--- src/rtl/morse_encoder.sv ---
// Debounces a Morse key, classifies presses as dot/dash, packs up to 5 symbols per letter into a 10-bit word.
// Latency: 2 sync + DEBOUNCE_CYCLES to a debounced edge; word_valid holds until word_ready accepts it.
module morse_encoder #(
  parameter int TICK_CYCLES      = 5_000_000,
  parameter int DASH_TICKS       = 3,
  parameter int LETTER_GAP_TICKS = 7,
  parameter int DEBOUNCE_CYCLES  = 250_000
) (
  input  logic       clock,
  input  logic       resetn,
  input  logic       key_n,
  input  logic       commit_n,
  input  logic       word_ready,
  output logic       word_valid,
  output logic [9:0] word,
  output logic [2:0] symbol_count,
  output logic       symbol_pulse,
  output logic       busy
);

  localparam int TW  = (TICK_CYCLES > 1) ? $clog2(TICK_CYCLES) : 1;
  localparam int DW  = (DEBOUNCE_CYCLES > 1) ? $clog2(DEBOUNCE_CYCLES) : 1;
  localparam int DRW = $clog2(DASH_TICKS + 1);
  localparam int GW  = $clog2(LETTER_GAP_TICKS + 1);

  localparam logic [TW-1:0]  TICK_MAX = TW'(TICK_CYCLES - 1);
  localparam logic [DW-1:0]  DB_MAX   = DW'(DEBOUNCE_CYCLES - 1);
  localparam logic [DRW-1:0] DUR_MAX  = DRW'(DASH_TICKS);
  localparam logic [GW-1:0]  GAP_MAX  = GW'(LETTER_GAP_TICKS);

  typedef enum logic [1:0] {S_IDLE, S_PRESS, S_GAP, S_HOLD} state_t;

  // bit 0 = key, bit 1 = commit; all levels idle high
  logic [1:0]    sync1, sync2, db, db_q;
  logic [DW-1:0] db_cnt [2];

  always_ff @(posedge clock or negedge resetn) begin
    if (!resetn) begin
      sync1 <= '1;
      sync2 <= '1;
      db    <= '1;
      db_q  <= '1;
      for (int i = 0; i < 2; i++) db_cnt[i] <= '0;
    end else begin
      sync1 <= {commit_n, key_n};
      sync2 <= sync1;
      db_q  <= db;
      for (int i = 0; i < 2; i++) begin
        if (sync2[i] == db[i]) begin
          db_cnt[i] <= '0;
        end else if (db_cnt[i] == DB_MAX) begin
          db[i]     <= sync2[i];
          db_cnt[i] <= '0;
        end else begin
          db_cnt[i] <= db_cnt[i] + 1'b1;
        end
      end
    end
  end

  logic key_press, key_up, commit_edge;
  assign key_press   = db_q[0] & ~db[0];
  assign key_up      = db[0];
  assign commit_edge = db_q[1] & ~db[1];

  logic [TW-1:0] tick_cnt;
  logic          tick;
  assign tick = (tick_cnt == TICK_MAX);

  always_ff @(posedge clock or negedge resetn) begin
    if (!resetn)   tick_cnt <= '0;
    else if (tick) tick_cnt <= '0;
    else           tick_cnt <= tick_cnt + 1'b1;
  end

  state_t         state, state_nx;
  logic [DRW-1:0] dur;
  logic [GW-1:0]  gap;
  logic [2:0]     count;
  logic [9:0]     shreg, shreg_app;
  logic [1:0]     sym;

  always_ff @(posedge clock or negedge resetn) begin
    if (!resetn) state <= S_IDLE;
    else         state <= state_nx;
  end

  // Timeout and commit beat a same-cycle press; presses never act outside IDLE/GAP.
  always_comb begin
    state_nx = state;
    case (state)
      S_IDLE:  if (key_press) state_nx = S_PRESS;
      S_PRESS: if (key_up) state_nx = (count == 3'd4) ? S_HOLD : S_GAP;
      S_GAP: begin
        if (gap == GAP_MAX || commit_edge) state_nx = S_HOLD;
        else if (key_press)                state_nx = S_PRESS;
      end
      S_HOLD:  if (word_ready) state_nx = S_IDLE;
      default: state_nx = S_IDLE;
    endcase
  end

  always_comb begin
    sym       = (dur >= DUR_MAX) ? 2'b11 : 2'b01;
    shreg_app = shreg;
    for (int i = 0; i < 5; i++) begin
      if (count == 3'(i)) shreg_app[9-2*i -: 2] = sym;
    end
  end

  always_ff @(posedge clock or negedge resetn) begin
    if (!resetn) begin
      dur          <= '0;
      gap          <= '0;
      count        <= '0;
      shreg        <= '0;
      symbol_pulse <= 1'b0;
    end else begin
      symbol_pulse <= 1'b0;
      case (state)
        S_IDLE: if (key_press) dur <= '0;
        S_PRESS: begin
          // a release wins over a same-cycle tick, so dur is classified as-is
          if (key_up) begin
            shreg        <= shreg_app;
            count        <= count + 1'b1;
            symbol_pulse <= 1'b1;
            gap          <= '0;
          end else if (tick && dur != DUR_MAX) begin
            dur <= dur + 1'b1;
          end
        end
        S_GAP: begin
          if (state_nx == S_PRESS)             dur <= '0;
          else if (tick && gap != GAP_MAX)     gap <= gap + 1'b1;
        end
        S_HOLD: begin
          if (word_ready) begin
            shreg <= '0;
            count <= '0;
            dur   <= '0;
            gap   <= '0;
          end
        end
        default: ;
      endcase
    end
  end

  always_comb begin
    word_valid   = (state == S_HOLD);
    word         = (state == S_HOLD) ? shreg : 10'd0;
    symbol_count = (state == S_HOLD) ? count : 3'd0;
    busy         = (state != S_IDLE);
  end

endmodule

--- config.mk ---
export PLATFORM = asap7
export DESIGN_NAME = morse_encoder
export DESIGN_NICKNAME = d
export VERILOG_FILES = /design/src/rtl/morse_encoder.sv
export SDC_FILE = /design/constraint.sdc
export NUM_CORES = 1
export LEC_CHECK = 0
export ABC_AREA = 1
export ABC_CLOCK_PERIOD_IN_PS = 410
export BUFFER_PORTS_ARGS = -buffer_cell BUFx4_ASAP7_75t_R
export CORE_MARGIN = 1
export CORE_UTILIZATION = 56
export CORNER = WC
export DETAILED_ROUTE_END_ITERATION = 10
export GPL_TIMING_DRIVEN = 0
export PLACE_DENSITY = 0.85
export SYNTH_ARGS = -nofsm -noshare
export SYNTH_HDL_FRONTEND = slang
export SYNTH_SLANG_ARGS = --single-unit
--- constraint.sdc ---
# times in ps, capacitances in fF
create_clock -name clock -period 410 [get_ports clock]
set_input_delay 20.5 -clock clock [delete_from_list [all_inputs] [get_ports clock]]
set_output_delay 20.5 -clock clock [all_outputs]
set_load 2 [all_outputs]
Word level (Yosys, flattened, before mapping)
Cells that the tools add are included.
{"block": "totals", "reg_bits": 88, "input_bits": 5}
{"block": "op_classes", "addsub": 6, "order_cmp": 1, "n_eq_ne": 29, "muxes": 37, "n_bitwise": 6, "reduce_logical": 18}
{"op": "18-bit 2-to-1 mux", "count": 4}
{"op": "18-bit by 1-bit adder with 18-bit output (second input constant)", "count": 2}
{"op": "18-bit == test (second input constant)", "count": 2}
{"op": "10-bit 2-to-1 mux", "count": 3}
{"op": "2-bit 2-to-1 mux", "count": 15}
{"op": "2-bit != test (second input constant)", "count": 14}
{"op": "23-bit by 1-bit adder with 23-bit output (second input constant)", "count": 1}
{"op": "23-bit == test (second input constant)", "count": 1}
{"op": "23-bit 2-to-1 mux", "count": 1}
{"op": "10-bit case mux with 2 select lines", "count": 1}
{"op": "4-bit AND reduction", "count": 5}
{"op": "3-bit 2-to-1 mux", "count": 6}
{"op": "2-bit case mux with 4 select lines", "count": 2}
{"op": "5-bit AND reduction", "count": 2}
{"op": "3-bit case mux with 3 select lines", "count": 1}
{"op": "3-bit by 1-bit adder with 3-bit output (second input constant)", "count": 2}
{"op": "3-bit by 2-bit == test with 1-bit output (second input constant)", "count": 2}
{"op": "3-bit == test (second input constant)", "count": 2}
{"op": "3-bit case mux with 2 select lines", "count": 1}
{"op": "2-bit by 1-bit == test with 1-bit output (second input constant)", "count": 2}
{"op": "2-bit == test (second input constant)", "count": 2}
{"op": "1-bit inverter", "count": 4}
{"op": "2-bit AND reduction", "count": 2}
{"op": "2-bit nonzero test", "count": 2}
{"op": "13 further kinds", "count": 18}

Depth between registers and ports, before layout
Gate-level depths: netlist of the first run.
{"block": "logic_depth", "depth_word": 8, "depth_mapped": 10, "mapped_depth_nobuf": 10}

Worst setup path before layout of the first run
OpenSTA, ideal clock, no wires.
{"block": "synth_timing", "path_kind": "reg-to-reg", "start": "reg tick_cnt[0]", "end": "reg tick_cnt[17]", "arrival_ps": 389.0, "setup_slack_ps": -13.3, "stages_incl_launch_ff": 9, "n_path_buf": 0, "synth_period_minus_slack_ps": 423.3, "cell_sequence": "DFFASRHQNx1 -> NOR2x2 -> NAND2x2 -> INVx1 -> NAND3x2 -> NOR2x2 -> NAND2x2 -> NOR2x1 -> XOR2x2"}
{"block": "synth_via", "elab_chain_cells": 2, "word_cells_on_any_way": 3, "cone_classes": "1 x add/sub; 1 x eq/ne; 1 x mux"}
{"item": "start: declaration", "line_no": "66", "text": "logic [TW-1:0] tick_cnt;"}
{"item": "start signal: assignment", "line_no": "73", "text": "else tick_cnt <= tick_cnt + 1'b1;"}
{"item": "23-bit by 1-bit adder with 23-bit output or 23-bit == test (tied branches)", "line_no": "73, 68"}
{"item": "23-bit 2-to-1 mux *", "line_no": "72", "text": "else if (tick) tick_cnt <= '0;"}
Mark *: on every way between the ends. The rest lies on a longest branch, timed or not.
A chain may end at the register's enable or synchronous reset.

Worst setup path in the final report of the first run
{"block": "layout_timing", "start": "reg state[1]", "end": "reg gap[2]"}
{"block": "layout_via", "word_cells_on_any_way": 17, "cone_classes": "8 x eq/ne; 6 x mux; 3 x reduce/logical"}
{"item": "start: declaration", "line_no": "76", "text": "state_t state, state_nx;"}
{"item": "start signal: assignment", "line_no": "85", "text": "else state <= state_nx;"}
{"item": "2-bit == test (tied with other cells)", "line_no": "91", "text": "case (state)"}
{"item": "2-bit case mux with 4 select lines *", "line_no": "91"}
{"item": "named net state_nx[0]", "line_no": "76"}
{"item": "2-bit by 1-bit == test with 1-bit output *", "line_no": "134", "text": "if (state_nx == S_PRESS) dur <= '0;"}
{"item": "2-bit != test (no line) *"}
{"item": "5-bit AND reduction (no line) *"}
{"item": "end signal: assignment", "line_no": "135", "text": "else if (tick && gap != GAP_MAX) gap <= gap + 1'b1;"}
{"item": "end: declaration", "line_no": "78", "text": "logic [GW-1:0] gap;"}
Mark *: on every way through the listed nets, which the timed path passes. The rest lies on a longest branch.

==> results_dict.tcl, run 1 <==
set metrics [dict create \
    syn_avg_cell_area_um2 0.1398 \
    synth_warnings 1 \
    wl_m3_um 621 \
    drv_cap 0 \
    wl_per_cell_um 1.431 \
    cts.sinks 88 \
    place_congestion 0.5263 \
    path_cells "INVx4 -> NOR2x2 -> NAND2x2 -> BUFx3 -> OAI21x1 -> AOI21x1 -> NAND2x1 -> AOI21x1 -> OAI21x1 -> OAI21x1" \
    critPathRequiredTime_ps 473 \
    die_w_um 13.34 \
    worstSetupStartpoint "state[1]" \
    area_growth_pct 23.61 \
    wl_m4_um 84 \
    ys_seq_elements 88 \
    synth.distinct_cells 32 \
    reg2reg_to "gap[2]" \
    tightest_slew_ps 113.4 \
    critPathCaptureType "flip-flop" \
    vias_per_cell 6.030 \
    fin_skew_ps 6.999 \
    reg2reg_slack_ps 2 \
    cts_root_buf "BUFx4" \
    holdWs_ps 8.740 \
    rsz0062_at_grt "yes" \
    p_leak_nw 1000 \
    yosysTopAreaCell "DFFASRHQNx1" \
    ys_seq_area_share_pct 46.33 \
    worstRegToRegCells 10 \
    hold_start "word_ready" \
    grt_pass1_vias 4490 \
    io_pins 21 \
    hpwl_um 788.4 \
    rows 41 \
    first_pass_iters 4 \
    fin_setup_tns_ps 0 \
    cp_slowest_cell "DFFASRHQNx1" \
    final_nets 711 \
    place_inst 704 \
    synthCells 515 \
    setup_viol 0 \
    finalNonFillerCells 793 \
    drc 0 \
    routed_wl_um 1135 \
    powerDensity_nw_per_um2 4126 \
    crit_path_start_kind "flip-flop" \
    critPathMaxFanout 4 \
    synth_top_area_share_pct 46.33 \
    slew_headroom_pct 64.57 \
    drv_slew 0 \
    m2_length_um 415 \
    drive_above_1_share_pct 30.10 \
    timing.rr.start "state[1]" \
    max_stage_delay_ps 115 \
    grt-ovfl-total 0 \
    core_um2 124.9 \
    yosys-top-cells-area "DFFASRHQNx1 (46%), NOR2x1 (7.8%), INVx1 (5.6%)" \
    dieArea_um2 177.9 \
    critical_path_class "reg2reg" \
    critPathCapture "gap[2]" \
    portBuffers 20 \
    cts_tree "done" \
    hold_viol 0 \
    htreeDepth 3 \
    grt_pass1_wl_um 1920 \
    cts.path.max_buffers 2 \
    clkTransAtPathRegs_ps 37 \
    hold_path.class "in2reg" \
    start_util_pct 57.64 \
    fin_crit_sh_pct 99.43 \
    clk_latency_ps 94 \
    clock.fmax_mhz 2453 \
    drtIter0Drc 78 \
    antenna_cells 0 \
    fin_crit_ps 407.6 \
    crit_arrival_ps 470 \
    antenna_left 0 \
    status "finished, final reports clean" \
    die_y_um 13.34 \
    grt_max_degree 89 \
    vias 4782 \
    syn_area_um2 72.01 \
    grtUsageTotal_pct 8.011 \
    cts_buffers 9 \
    vdd_drop_max_mv 3.113 \
    crit_top_cell "OAI21x1" \
]
==> cell usage after synthesis, drive strengths merged <==
cell type / count
INV: 101
DFFASRHQN: 88
NOR2: 72
NAND2: 51
AND3: 27
AO21: 23
AOI21: 23
OAI21: 23
OA21: 19
AND2: 18
XOR2: 18
AND4: 11
OR3: 9
NAND3: 8
OR4: 6
NOR3: 5
OR2: 5
BUF: 4
AND5: 1
AO32: 1
TIEHI: 1
XNOR2: 1
==> layout by cell type, fill, tap and decap left out, types with 2 or more instances in the layout <==
| cell type | n |
|---|---|
| AND2x2 | 16 |
| AND2x4 | 2 |
| AND3x1 | 26 |
| AND4x1 | 10 |
| AO21x1 | 23 |
| AOI21x1 | 23 |
| BUFx10 | 3 |
| BUFx16f | 2 |
| BUFx2 | 60 |
| BUFx3 | 12 |
| BUFx4 | 29 |
| BUFx6f | 4 |
| BUFx8 | 3 |
| DFFASRHQNx1 | 88 |
| INVx1 | 85 |
| INVx2 | 12 |
| INVx3 | 3 |
| NAND2x1 | 41 |
| NAND2x2 | 10 |
| NAND3x1 | 6 |
| NAND3x2 | 2 |
| NOR2x1 | 62 |
| NOR2x2 | 10 |
| NOR3x1 | 5 |
| OA21x2 | 19 |
| OAI21x1 | 23 |
| OR2x2 | 5 |
| OR3x1 | 8 |
| OR4x1 | 6 |
| TIEHIx1 | 88 |
| XOR2x2 | 17 |
==> layout make-up <==
type	instances	area, um^2
Fill cell	554	35.93
Multi-Input combinational cell	321	33.94
Sequential cell	88	33.36
Timing Repair Buffer	93	8.223
Inverter	101	4.724
Tie cell	88	3.849
Tap cell	82	2.391
Clock buffer	16	2.129
Buffer	4	0.3937
==> stage by stage <==
step	setup slack, ps	area (um^2)	util, %	total power [W]
2_1_floorplan	-4.217	75.83	-	0.0002089
3_3_place_gp	-34.70	80.26	64.24	0.0002201
3_5_place_dp	-46.04	80.26	64.24	0.0002221
4_1_cts	0.8548	86.11	68.92	0.0003649
5_1_grt	-12.75	89.01	71.25	0.0003800
6_report	2.356	89.01	71.25	0.0003672
==> kinds of logic after synthesis <==
logic type	synth area share, %
simple gates	29.42
xor+xnor	4.252
flops	46.33
buf+inv	6.843
compound gates	13.10
other cells	0.06074
==> worst min-delay path by stage <==
| stage | end | slack, ps | cells after the start |
|---|---|---|---|
| 3_3_place_gp | sync1[1] | 39 | 1 |
| 6_report | state[1] | 9 | 5 |
| 3_5_place_dp | sync1[0] | 39 | 1 |
| 2_1_floorplan | db[0] | -22 | 0 |
| 4_1_cts | state[1] | 5 | 5 |
| 5_1_grt | state[1] | 5 | 5 |
==> critical path: cells and delay by family (launching register included) <==
family | cells | cell delay (ps)
buffers and inverters | 2 | 66
AND/OR/NAND/NOR | 3 | 78
AO/OA/AOI/OAI | 5 | 117
flip-flops | 1 | 115
==> registers in the layout, summed over array words and instances, names as in the netlist <==
signal,flops
count,3
sync2,2
db_q,2
tick_cnt,23
db,2
shreg,10
symbol_pulse,1
db_cnt,36
sync1,2
state,2
dur,2
gap,3
==> per-layer routing <==
layer  global-route usage [%]  share of wire [%]  vias up
M7                          0                  0        -
M6                          0                  0        0
M5                      1.716                1.2        0
M4                      2.081                7.4       15
M3                      17.82                 55      206
M2                      17.38                 37     2652
M1                          -                  -     1909
==> what timing repair did <==
action                                  4_1_cts  5_1_grt
endpoints found under the setup margin       47       39
pin swaps                                    13       29
resized for setup                             9       13
setup buffers                                38       23
hold buffers                                  8        3
hold endpoints to repair                     22       16
==> report_power, final <==
| part | internal [W] | total (W) | switching, W | leakage [nW] |
|---|---|---|---|---|
| combinational | 0.0000334 | 0.0000784 | 0.0000443 | 789 |
| sequential | 0.000141 | 0.000151 | 0.00000987 | 173 |
| clock | 0.0000758 | 0.000138 | 0.0000621 | 38.4 |
| total | 0.000250 | 0.000367 | 0.000116 | 1000 |
(Power assumes the default switching activity.)
==> run 2, diff against run 1 <==
- CORE_UTILIZATION: 56 -> 25
- PLACE_DENSITY: 0.85 -> 0.5
==> run 2 against run 1 <==
Compared with the run above:
- worst hold slack gained 2.0 ps
- cell area is 1.8% higher
- critical path depth did not move
- non-clock buffer count rose by 3
- maximum frequency increased by 0.54%
- worst setup slack better by 2.2 ps
- wire length grew 2.8%
- critical path type unchanged
- highest routed layer unchanged
==> results_dict.tcl, run 2 (synthesis results as in run 1) <==
set metrics [dict create \
    status "finished, final reports clean" \
    final_nets 714 \
    tightest_slew_ps 167.1 \
    grt_pass1_vias 4443 \
    core_um2 282.9 \
    worstRegToRegCells 10 \
    drive_above_1_share_pct 30.95 \
    path_depth 10 \
    vdd_drop_max_mv 1.142 \
    wl_m3_um 573 \
    die_w_um 18.97 \
    vias 4619 \
    dieArea_um2 359.9 \
    area_growth_pct 25.79 \
    drv_slew 0 \
    crit_buf_inv 3 \
    power_frac_seq_pct 43.0 \
    place_congestion 0.5144 \
    grt_use_m4_pct 1.461 \
    sw_frac_of_total_pct 35.74 \
    clkTransAtPathRegs_ps 44 \
    io_pins 21 \
    dp_slack_ps -39.85 \
    drv_cap 0 \
    crit_path_start_kind "flip-flop" \
    critical_path_class "reg2reg" \
    start_util_pct 25.45 \
    cts.sinks 88 \
    slew_headroom_pct 47.79 \
    hpwl_um 831.5 \
    cts.path.max_buffers 2 \
    hold_path.class "in2reg" \
    portBuffers 20 \
    critPathMaxFanout 4 \
    fin_skew_ps 7.368 \
    pwr-share-clk_pct 35.3 \
    wl_per_cell_um 1.393 \
    vias_per_cell 5.512 \
    routed_wl_um 1167 \
    antenna_left 0 \
    critPathCaptureType "flip-flop" \
    grt_use_m3_pct 8.339 \
    path_delay_family "flip-flops" \
    cts_buffers 9 \
    crit_arrival_ps 473 \
    clk_latency_ps 98 \
    path_cells "INVx4 -> NAND2x2 -> BUFx3 -> OAI21x1 -> AOI21x1 -> INVx3 -> NOR2x2 -> OAI21x1 -> NAND2x2 -> OAI21x1" \
    max_stage_delay_ps 118 \
    crit_top_cell "OAI21x1" \
    p_leak_nw 1009 \
    final_cell_mix "DFFASRHQNx1 (88), TIEHIx1 (88), INVx1 (87)" \
    m2_length_um 527 \
    die_y_um 18.97 \
    drc 0 \
    power.internal_w 0.0002241 \
    fin_crit_sh_pct 98.90 \
    antenna_cells 0 \
    utilization_pct 32.02 \
    clock.fmax_mhz 2466 \
    setup_viol 0 \
    p_comb_share_pct 21.7 \
    grtUsagem2_pct 10.08 \
    hold_viol 0 \
    n_fill_cell 1384 \
    cts_root_buf "BUFx4" \
    largest_reg_flops 36 \
    grt.busiest_layer "M2" \
    regMostFlops "db_cnt" \
    cts_tree "done" \
    drtIter0Drc 125 \
    holdWs_ps 10.69 \
    grt_pass1_wl_um 2040 \
    powerDensity_nw_per_um2 3866 \
    grtUsageTotal_pct 4.281 \
    grt-ovfl-total 0 \
    first_pass_iters 4 \
    fin_crit_ps 405.5 \
    cp_slowest_cell "DFFASRHQNx1" \
    power.switching_w 0.0001252 \
    largest_registers "db_cnt (36), tick_cnt (23), shreg (10)" \
    grt_max_degree 35 \
    rsz0062_at_grt "yes" \
    min_delay_path_depth 4 \
    fin_setup_tns_ps 0 \
    wl_m4_um 48 \
    rows 62 \
    critPathRequiredTime_ps 478 \
    fin_ws_ps 4.528 \
    htreeDepth 3 \
]
==> run 2: cell types whose count changed in the layout (fill, tap and decap cells not counted), moves of 2 or more <==
cell	previous run	this run
AND3x1	26	24
BUFx10	3	1
BUFx4	29	23
BUFx4f	0	7
BUFx8	3	1
INVx1	85	87
INVx2	12	10
INVx3	3	5
INVx6	0	2
NOR2x1	62	60
NOR2x2	10	12
==> run 2: metrics by stage <==
step | power (W) | instance area (um^2) | instances
after global placement | 0.0002220 | 81.49 | 746
after CTS | 0.0003538 | 88.11 | 813
after global routing | 0.0003674 | 90.59 | 838
after floorplan | 0.0002089 | 75.83 | 602
after detailed placement | 0.0002235 | 82.13 | 748
final | 0.0003502 | 90.59 | 838
==> run 2: power groups by stage <==
stage          clock (W)  combinational [W]  sequential, W
2_1_floorplan          0          0.0000533       0.000156
3_3_place_gp           0          0.0000651       0.000157
3_5_place_dp           0          0.0000666       0.000157
4_1_cts         0.000128          0.0000749       0.000151
5_1_grt         0.000134          0.0000820       0.000152
6_report        0.000124          0.0000761       0.000150
==> run 2: final cells by class <==
| cell class | instances | area (um^2) | share of cell area, % |
|---|---|---|---|
| plain buffers | 4 | 0.4228 | 0.4668 |
| tie cells | 88 | 3.849 | 4.249 |
| well taps | 124 | 3.616 | 3.992 |
| flip-flops and latches | 88 | 33.36 | 36.83 |
| clock inverters | 5 | 0.4666 | 0.5150 |
| clock buffers | 11 | 1.298 | 1.432 |
| repair buffers | 96 | 8.617 | 9.512 |
| multi-input cells | 321 | 34.26 | 37.82 |
| inverters | 101 | 4.695 | 5.183 |
==> run 2: final timing paths <==
check	from	to	slack, ps
max	state[1]	gap[0]	5
min	key_n	sync1[0]	11
max reg2reg	state[1]	gap[0]	5
min reg2reg	sync1[1]	sync2[1]	67
max in group asynchronous	resetn	sync2[0]	271
min in group asynchronous	resetn	db_cnt[29]	14
==> run 2: routing by layer <==
layer | up-vias | part of all wire [%]
M1 | 1915 | -
M2 | 2610 | 45
M3 | 77 | 49
M4 | 17 | 4.1
M5 | 0 | 1.5
M6 | 0 | 0
M7 | - | 0
==> run 2: repair_timing <==
| action | in CTS | in global routing |
|---|---|---|
| hold buffers | 11 | 1 |
| pin swaps | 14 | 18 |
| hold endpoints to repair | 46 | 1 |
| resized for setup | 12 | 20 |
| setup buffers | 39 | 24 |
| endpoints found under the setup margin | 45 | 37 |
==> run 2: tightest hold or removal path: cells and delay by family <==
family / cells / cell delay [ps]
buffers and inverters: 4 / 115
==> run 3, diff against run 2 <==
- PLACE_DENSITY: 0.5 -> 0.48
==> run 3 against run 2 <==
Compared with the run above:
- cell count is 0.48% lower
- count of clock-buffer cells in the layout down 2
- global-route usage rose by 0.11 points
- clock skew fell by 0.15 ps
- critical path depth is the same
==> results_dict.tcl, run 3 (synthesis results as in run 1) <==
set metrics [dict create \
    dieArea_um2 359.9 \
    largest_reg_flops 36 \
    slew_headroom_pct 39.42 \
    grt_max_degree 35 \
    holdWs_ps 8.134 \
    dp_slack_ps -49.08 \
    fin_crit_ps 407.5 \
    cts_buffers 9 \
    min_delay_path_depth 4 \
    critPathCaptureType "flip-flop" \
    worstSetupStartpoint "state[1]" \
    grt_pass1_vias 4666 \
    io_pins 21 \
    status "finished, final reports clean" \
    drc 0 \
    clock.fmax_mhz 2454 \
    critPathRequiredTime_ps 479 \
    rows 62 \
    hold_start "key_n" \
    cts.path.max_buffers 2 \
    highest_layer "M5" \
    reg2reg_to "gap[1]" \
    fin_crit_sh_pct 99.39 \
    hold_viol 0 \
    place_congestion 0.5196 \
    portBuffers 20 \
    path_cells "INVx4 -> NAND2x2 -> BUFx6f -> OAI21x1 -> AOI21x1 -> INVx3 -> NOR2x1 -> OAI21x1 -> NAND2x2 -> OAI21x1" \
    critical_path_class "reg2reg" \
    crit_arrival_ps 477 \
    die_y_um 18.97 \
    cts.sinks 88 \
    antenna_cells 0 \
    hpwl_um 887.4 \
    vdd_drop_max_mv 1.530 \
    largest_registers "db_cnt (36), tick_cnt (23), shreg (10)" \
    wl_m3_um 659 \
    fin_ws_ps 2.500 \
    p_leak_nw 991.8 \
    crit_top_cell "OAI21x1" \
    reg2reg_slack_ps 3 \
    drtIter0Drc 41 \
    clkTransAtPathRegs_ps 45 \
    timing.rr.start "state[1]" \
    cts_root_buf "BUFx4" \
    drive_above_1_share_pct 30.14 \
    fin_skew_ps 7.213 \
    final_nets 710 \
    htreeDepth 3 \
    start_util_pct 25.45 \
    grt-ovfl-total 0 \
    drv_cap 0 \
    place_inst 748 \
    finalNonFillerCells 834 \
    m2_length_um 495 \
    wl_per_cell_um 1.476 \
    powerDensity_nw_per_um2 3828 \
    vias 4712 \
    worstHoldEndpoint "sync1[0]" \
    area_growth_pct 25.15 \
    first_pass_iters 4 \
    setup_viol 0 \
    grtUsageTotal_pct 4.389 \
    regMostFlops "db_cnt" \
    clk_latency_ps 97 \
    die_w_um 18.97 \
    fin_setup_tns_ps 0 \
    final_cell_mix "DFFASRHQNx1 (88), TIEHIx1 (88), INVx1 (87)" \
    vias_per_cell 5.650 \
    core_um2 282.9 \
    cts_tree "done" \
    antenna_left 0 \
    utilization_pct 31.85 \
    n_fill_cell 1329 \
    cp_slowest_cell "DFFASRHQNx1" \
    wl_m4_um 55 \
    crit_path_start_kind "flip-flop" \
    tightest_slew_ps 193.9 \
    grt_pass1_wl_um 2116 \
    critPathMaxFanout 4 \
    max_stage_delay_ps 120 \
    drv_slew 0 \
    worstRegToRegCells 10 \
    rsz0062_at_grt "yes" \
    hold_path.class "in2reg" \
    routed_wl_um 1231 \
]
## run 3: power by group
group | total [W] | internal (W) | switching [W]
Clock | 0.000116 | 0.0000394 | 0.0000763
Combinational | 0.0000787 | 0.0000342 | 0.0000438
Sequential | 0.000151 | 0.000140 | 0.00000985
Total | 0.000345 | 0.000214 | 0.000130
## run 3: final cells by class
cell class | count | area, um^2 | area share, %
Buffer | 4 | 0.3937 | 0.4368
Clock inverter | 7 | 0.8748 | 0.9707
Clock buffer | 9 | 0.9185 | 1.019
Inverter | 101 | 4.724 | 5.242
Tap cell | 124 | 3.616 | 4.012
Sequential cell | 88 | 33.36 | 37.02
Tie cell | 88 | 3.849 | 4.271
Timing Repair Buffer | 92 | 8.209 | 9.109
Multi-Input combinational cell | 321 | 34.18 | 37.92
## run 3: repair_timing
item | CTS | global route
resized for setup | 13 | 19
pin swaps | 15 | 24
endpoints found under the hold margin | 31 | 1
hold buffers | 11 | 1
setup buffers | 34 | 24
endpoints found under the setup margin | 49 | 40
## run 3: metal layers
| metal | track usage (%) | vias to the layer above |
|---|---|---|
| M1 | - | 1908 |
| M2 | 9.274 | 2664 |
| M3 | 9.547 | 121 |
| M4 | 1.320 | 19 |
| M5 | 1.109 | 0 |
| M6 | 0 | 0 |
| M7 | 0 | - |
## run 3: worst max path at each step
| stage | cells past startpoint | endpoint |
|---|---|---|
| global route | 8 | tick_cnt[17] |
| CTS | 8 | tick_cnt[21] |
| floorplan | 9 | dur[0] |
| finish | 10 | gap[1] |
| global placement | 9 | dur[1] |
| detailed placement | 9 | dur[1] |
## run 3: critical path, delay by kind of cell (launching register included)
family,cells,cell delay (ps)
AOI/OAI and AO/OA,4,103
buffers and inverters,3,87
DFF,1,120
and+or+nand+nor,3,68
## run 3: stage by stage
stage	cell area, um^2	power [W]
floorplan	75.83	0.0002089
global placement	81.49	0.0002216
detailed placement	82.13	0.0002241
CTS	87.82	0.0003488
global route	90.12	0.0003603
finish	90.12	0.0003450
